`src/rtl/ovf_udf_det.sv`:
```
// rtl/ovf_udf_det.sv - overflow/underflow wrap detector and status for the 8-bit timer
//
// Watches the live timer count, flags up-count overflow (all-ones -> 0) and
// down-count underflow (0 -> all-ones), and produces a one-cycle event pulse,
// a sticky status flag with write-1-to-clear, and a registered maskable irq.
//
// Optional feature macro: OVF_UDF_EVT_CNT_EN
//   When defined, adds the EVT_CNT_W parameter and the saturating event
//   counters ovf_cnt / udf_cnt. When undefined those ports and logic are absent.
//
// Ports:
//   pclk          in   system clock, rising edge
//   preset        in   asynchronous active-high reset
//   TCNT          in   live counter value [CNT_W]
//   count_up_down in   0 = up, 1 = down
//   count_load    in   load active; a value change under load is never a wrap
//   clr_ovf       in   write-1-to-clear strobe for TMR_OVF
//   clr_udf       in   write-1-to-clear strobe for TMR_UDF
//   ovf_ie        in   overflow interrupt enable
//   udf_ie        in   underflow interrupt enable
//   ovf_pulse     out  one-cycle overflow event
//   udf_pulse     out  one-cycle underflow event
//   TMR_OVF       out  sticky overflow status
//   TMR_UDF       out  sticky underflow status
//   ovf_cnt       out  saturating overflow count [EVT_CNT_W] (macro only)
//   udf_cnt       out  saturating underflow count [EVT_CNT_W] (macro only)
//   irq           out  registered (TMR_OVF & ovf_ie) | (TMR_UDF & udf_ie)

`ifndef DATA_WIDTH
`define DATA_WIDTH 8
`endif

module ovf_udf_det #(
    parameter int CNT_W = `DATA_WIDTH
`ifdef OVF_UDF_EVT_CNT_EN
    ,
    parameter int EVT_CNT_W = 4
`endif
) (
    input  logic             pclk,
    input  logic             preset,
    input  logic [CNT_W-1:0] TCNT,
    input  logic             count_up_down,
    input  logic             count_load,
    input  logic             clr_ovf,
    input  logic             clr_udf,
    input  logic             ovf_ie,
    input  logic             udf_ie,
    output logic             ovf_pulse,
    output logic             udf_pulse,
    output logic             TMR_OVF,
    output logic             TMR_UDF,
`ifdef OVF_UDF_EVT_CNT_EN
    output logic [EVT_CNT_W-1:0] ovf_cnt,
    output logic [EVT_CNT_W-1:0] udf_cnt,
`endif
    output logic             irq
);

    localparam logic [CNT_W-1:0] ALL_ONES = '1;

    logic [CNT_W-1:0] cnt_q, cnt_d;
    logic             ovf_pulse_q, ovf_pulse_d;
    logic             udf_pulse_q, udf_pulse_d;
    logic             tmr_ovf_q, tmr_ovf_d;
    logic             tmr_udf_q, tmr_udf_d;
    logic             irq_q, irq_d;
    logic             wrap_up;
    logic             wrap_dn;

    // Wrap detection compares the previous sample against the live value, so
    // an unchanged count can never match (0 != all-ones for any width).
    always_comb begin
        cnt_d   = TCNT;
        wrap_up = (cnt_q == ALL_ONES) && (TCNT == '0) && !count_up_down && !count_load;
        wrap_dn = (cnt_q == '0) && (TCNT == ALL_ONES) && count_up_down && !count_load;

        ovf_pulse_d = wrap_up;
        udf_pulse_d = wrap_dn;

        // Set is evaluated after clear so a same-cycle wrap keeps the flag high.
        tmr_ovf_d = tmr_ovf_q;
        if (clr_ovf) tmr_ovf_d = 1'b0;
        if (wrap_up) tmr_ovf_d = 1'b1;

        tmr_udf_d = tmr_udf_q;
        if (clr_udf) tmr_udf_d = 1'b0;
        if (wrap_dn) tmr_udf_d = 1'b1;

        // Built from next-state flags so irq moves on the same edge as the flags.
        irq_d = (tmr_ovf_d & ovf_ie) | (tmr_udf_d & udf_ie);
    end

    always_ff @(posedge pclk or posedge preset) begin
        if (preset) begin
            cnt_q       <= '0;
            ovf_pulse_q <= 1'b0;
            udf_pulse_q <= 1'b0;
            tmr_ovf_q   <= 1'b0;
            tmr_udf_q   <= 1'b0;
            irq_q       <= 1'b0;
        end else begin
            cnt_q       <= cnt_d;
            ovf_pulse_q <= ovf_pulse_d;
            udf_pulse_q <= udf_pulse_d;
            tmr_ovf_q   <= tmr_ovf_d;
            tmr_udf_q   <= tmr_udf_d;
            irq_q       <= irq_d;
        end
    end

    assign ovf_pulse = ovf_pulse_q;
    assign udf_pulse = udf_pulse_q;
    assign TMR_OVF   = tmr_ovf_q;
    assign TMR_UDF   = tmr_udf_q;
    assign irq       = irq_q;

`ifdef OVF_UDF_EVT_CNT_EN
    localparam logic [EVT_CNT_W-1:0] EVT_MAX = '1;
    localparam logic [EVT_CNT_W-1:0] EVT_ONE = EVT_CNT_W'(1);

    logic [EVT_CNT_W-1:0] ovf_cnt_q, ovf_cnt_d;
    logic [EVT_CNT_W-1:0] udf_cnt_q, udf_cnt_d;

    // A clear coinciding with a wrap counts that wrap, so the result is 1.
    always_comb begin
        ovf_cnt_d = ovf_cnt_q;
        if (clr_ovf)
            ovf_cnt_d = wrap_up ? EVT_ONE : '0;
        else if (wrap_up && (ovf_cnt_q != EVT_MAX))
            ovf_cnt_d = ovf_cnt_q + EVT_ONE;

        udf_cnt_d = udf_cnt_q;
        if (clr_udf)
            udf_cnt_d = wrap_dn ? EVT_ONE : '0;
        else if (wrap_dn && (udf_cnt_q != EVT_MAX))
            udf_cnt_d = udf_cnt_q + EVT_ONE;
    end

    always_ff @(posedge pclk or posedge preset) begin
        if (preset) begin
            ovf_cnt_q <= '0;
            udf_cnt_q <= '0;
        end else begin
            ovf_cnt_q <= ovf_cnt_d;
            udf_cnt_q <= udf_cnt_d;
        end
    end

    assign ovf_cnt = ovf_cnt_q;
    assign udf_cnt = udf_cnt_q;
`endif

endmodule

```
`config.mk`:
```
export PLATFORM = asap7
export DESIGN_NAME = ovf_udf_det
export DESIGN_NICKNAME = d
export VERILOG_FILES = /design/src/rtl/ovf_udf_det.sv
export SDC_FILE = /design/constraint.sdc
export NUM_CORES = 1
export LEC_CHECK = 0
export BUFFER_PORTS_ARGS = -buffer_cell BUFx2_ASAP7_75t_R
export CAP_MARGIN = 25
export CORE_MARGIN = 3
export CORE_UTILIZATION = 39
export CORNER = BC
export DETAILED_ROUTE_END_ITERATION = 12
export GPL_TIMING_DRIVEN = 0
export PLACE_DENSITY = 0.66
export SETUP_SLACK_MARGIN = 40.0
export SLEW_MARGIN = 20
export SYNTH_ARGS = -nofsm -noshare
export SYNTH_HDL_FRONTEND = slang
export SYNTH_SLANG_ARGS = --single-unit
```
`constraint.sdc`:
```
# times in ps, capacitances in fF
create_clock -name pclk -period 180 [get_ports pclk]
set_clock_uncertainty 10 [all_clocks]
set_input_delay 18 -clock pclk [delete_from_list [all_inputs] [get_ports pclk]]
set_output_delay 18 -clock pclk [all_outputs]
set_load 0.5 [all_outputs]
```
==> out/qor.txt <==
CP Data Arrival Time - 169 ps
largest family of logic cells by synthesized area - simple AND/OR/NAND/NOR gates
dpl ws - 21.27 ps
Fmax achieved - 6144 MHz
most common cell after layout, fill and taps aside - BUFx2
CP Launch Type - flop
cts bufs inserted - 3
Nets - 114
CTS clk-pin slew, worst paths - 18 ps
Leak - 0.004964 uW
Least-Margin Pin Slew - 75.12 ps
TritonCTS clock tree - done
yosys warns - 1
share of cells above drive strength 1 - 0.5052
synth unique cells - 13
initial core utilization - 0.4228
Inserted Diodes - 0
post-synthesis xor/xnor area fraction - 0
CP Class - reg2reg
DIE WIDTH - 10.33 um
post-synthesis simple-gate area fraction - 0.2375
final worst slack - 17.24 ps
setup bufs post-CTS - 0
Final Max Slew Viols - 0
H-tree depth - 1
final wirelength - 168 um
FP Rows - 15
M3 WL - 73 um
CTS max path bufs - 2
path type of the worst min-delay path - in2reg
Final Hold Violating Endpoints - 0
VDD IR max - 4.721 mV
buffers added on ports - 20
CP delay by family, top - simple AND/OR/NAND/NOR gates
vias in the first global route - 607
core area - 17.28 sq um
Die Footprint - 106.6 sq um
Crit. End Element - flop
Synth Register Bits - 13
Slew HR - 0.7652
status - finished, final reports clean
highest metal used - M5
PwrDens - 14,160 mW/mm^2
Syn-to-layout area delta - 64.06%
area share of fa/ha/maj cells after synthesis - 0
CP Buf/Inv Count - 0
GR Util All Layers - 0.02010
grt total ovfl - 0
compound-cell area share of the yosys netlist - 0.03992
slowest CP cell - DFFASRHQNx1
Syn Area/Cell - 0.1826 sq um
wire length per cell - 1.323 um
DRC - 0
dpl hpwl - 139.2 um
Final Non-Filler Cells - 127
Die Ht - 10.33 um
Max-Cap Viols - 0
setup_tns - 0 ps
critical-path cell list - AND4x1, AND5x1, AND3x4, AO221x2
WL M2 - 46 um
largest net degree at the start of global routing - 14
CTS root buf - BUFx2
crit-path max FO - 3
Final Setup Violations - 0
DR pass1 iterations - 4
Seq/Total Area, Yosys - 0.6747
routed via count - 566
most frequent cells in the layout - BUFx2, DFFASRHQNx1, TIEHIx1, INVx1, OR4x1
Syn Std Cell Area - 7.305 sq um
# IOs - 21
worst skew pair latency - 30 ps
clock period minus worst slack - 162.8 ps
cell count after placement - 102
worst stage delay on the critical path - 44 ps
Initial DRC Count - 4
Via density - 4.457
RSZ-0062 raised after global routing - yes
cell count after synthesis - 40
critical path required time - 186 ps
WL M4 - 23 um
Final Cycle Share - 0.9042
first-pass GRT wire length - 261 um
post-route ant nets - 0
clk sink count - 13
RD Place Congestion - 0.4647
[where the power goes]
group,internal (uW),switching (uW),total [uW]
registers,78.4,1.84,80.2
clock network,29.5,33.6,63.1
logic,14.6,11.8,26.4
[metrics by stage]
stage / cell area, sq um / utilization / hold WS [ps] / power [uW]
after floorplan: 7.829 / - / -1.972 / 88.31
after global placement: 10.16 / 0.5882 / 10.81 / 98.44
after detailed placement: 10.16 / 0.5882 / 11.01 / 98.70
after CTS: 11.98 / 0.6937 / 0.5726 / 169.7
after global routing: 11.98 / 0.6937 / 0.2970 / 174.4
final: 11.98 / 0.6937 / 0.8459 / 169.7
[cell usage after synthesis]
| master | number | area [sq um] |
|---|---|---|
| DFFASRHQNx1 | 13 | 4.928 |
| INVx1 | 7 | 0.3062 |
| AND3x4 | 1 | 0.2041 |
| AO22x1 | 1 | 0.1312 |
| AND4x1 | 3 | 0.3062 |
| OR2x2 | 2 | 0.1750 |
| TIEHIx1 | 1 | 0.04374 |
| AO221x2 | 1 | 0.1604 |
| NOR2x1 | 3 | 0.2624 |
| OR4x1 | 4 | 0.4082 |
| AND3x1 | 1 | 0.08748 |
| AND5x1 | 1 | 0.1166 |
| OR3x1 | 2 | 0.1750 |
[layout make-up]
cell class / count / area, sq um
clock buffers: 4 / 0.2916
fillers: 99 / 5.293
inverters: 7 / 0.3062
multi-input cells: 19 / 2.027
flip-flops and latches: 13 / 4.928
well taps: 30 / 0.8748
tie cells: 13 / 0.5686
repair buffers: 41 / 2.989
[worst reg2reg max path, delay by kind of cell (launching register included)]
kind / cells / stage delay [ps]
compound gates: 1 / 23
flops: 1 / 44
simple gates: 3 / 72
[worst paths after layout]
kind | start | endpoint | slack [ps] | cells past startpoint
hold / removal | TCNT[0] | cnt_q[0] | 0.8 | 3
hold reg to reg | cnt_q[0] | ovf_pulse | 40 | 2
setup / recovery | cnt_q[6] | irq | 17 | 4
min in group asynchronous | preset | cnt_q[4] | 4 | 3
setup reg to reg | cnt_q[6] | irq | 17 | 4
max in group asynchronous | preset | cnt_q[7] | 141 | 3
[flip-flops by register name, summed over array words and instances, names as in the netlist]
| name | cells |
|---|---|
| cnt_q | 8 |
| TMR_OVF | 1 |
| TMR_UDF | 1 |
| irq | 1 |
| ovf_pulse | 1 |
| udf_pulse | 1 |
[cells by family after synthesis]
logic type / after synthesis
buffers and inverters: 7
other: 1
AO/OA/AOI/OAI: 2
AND/OR/NAND/NOR: 17
flip-flops: 13
[what timing repair did]
action	in CTS	in global routing
gates resized for setup	0	0
hold buffers	21	0
endpoints found under the setup margin	3	3
pin swaps	3	0
endpoints found under the hold margin	24	0
[layer usage]
metal | vias up | global-route usage
M1 | 238 | -
M2 | 283 | 0.02559
M3 | 29 | 0.03507
M4 | 16 | 0.02144
M5 | 0 | 0.01938
M6 | 0 | 0
M7 | - | 0
No activity file was read; power rests on OpenSTA's default activity.
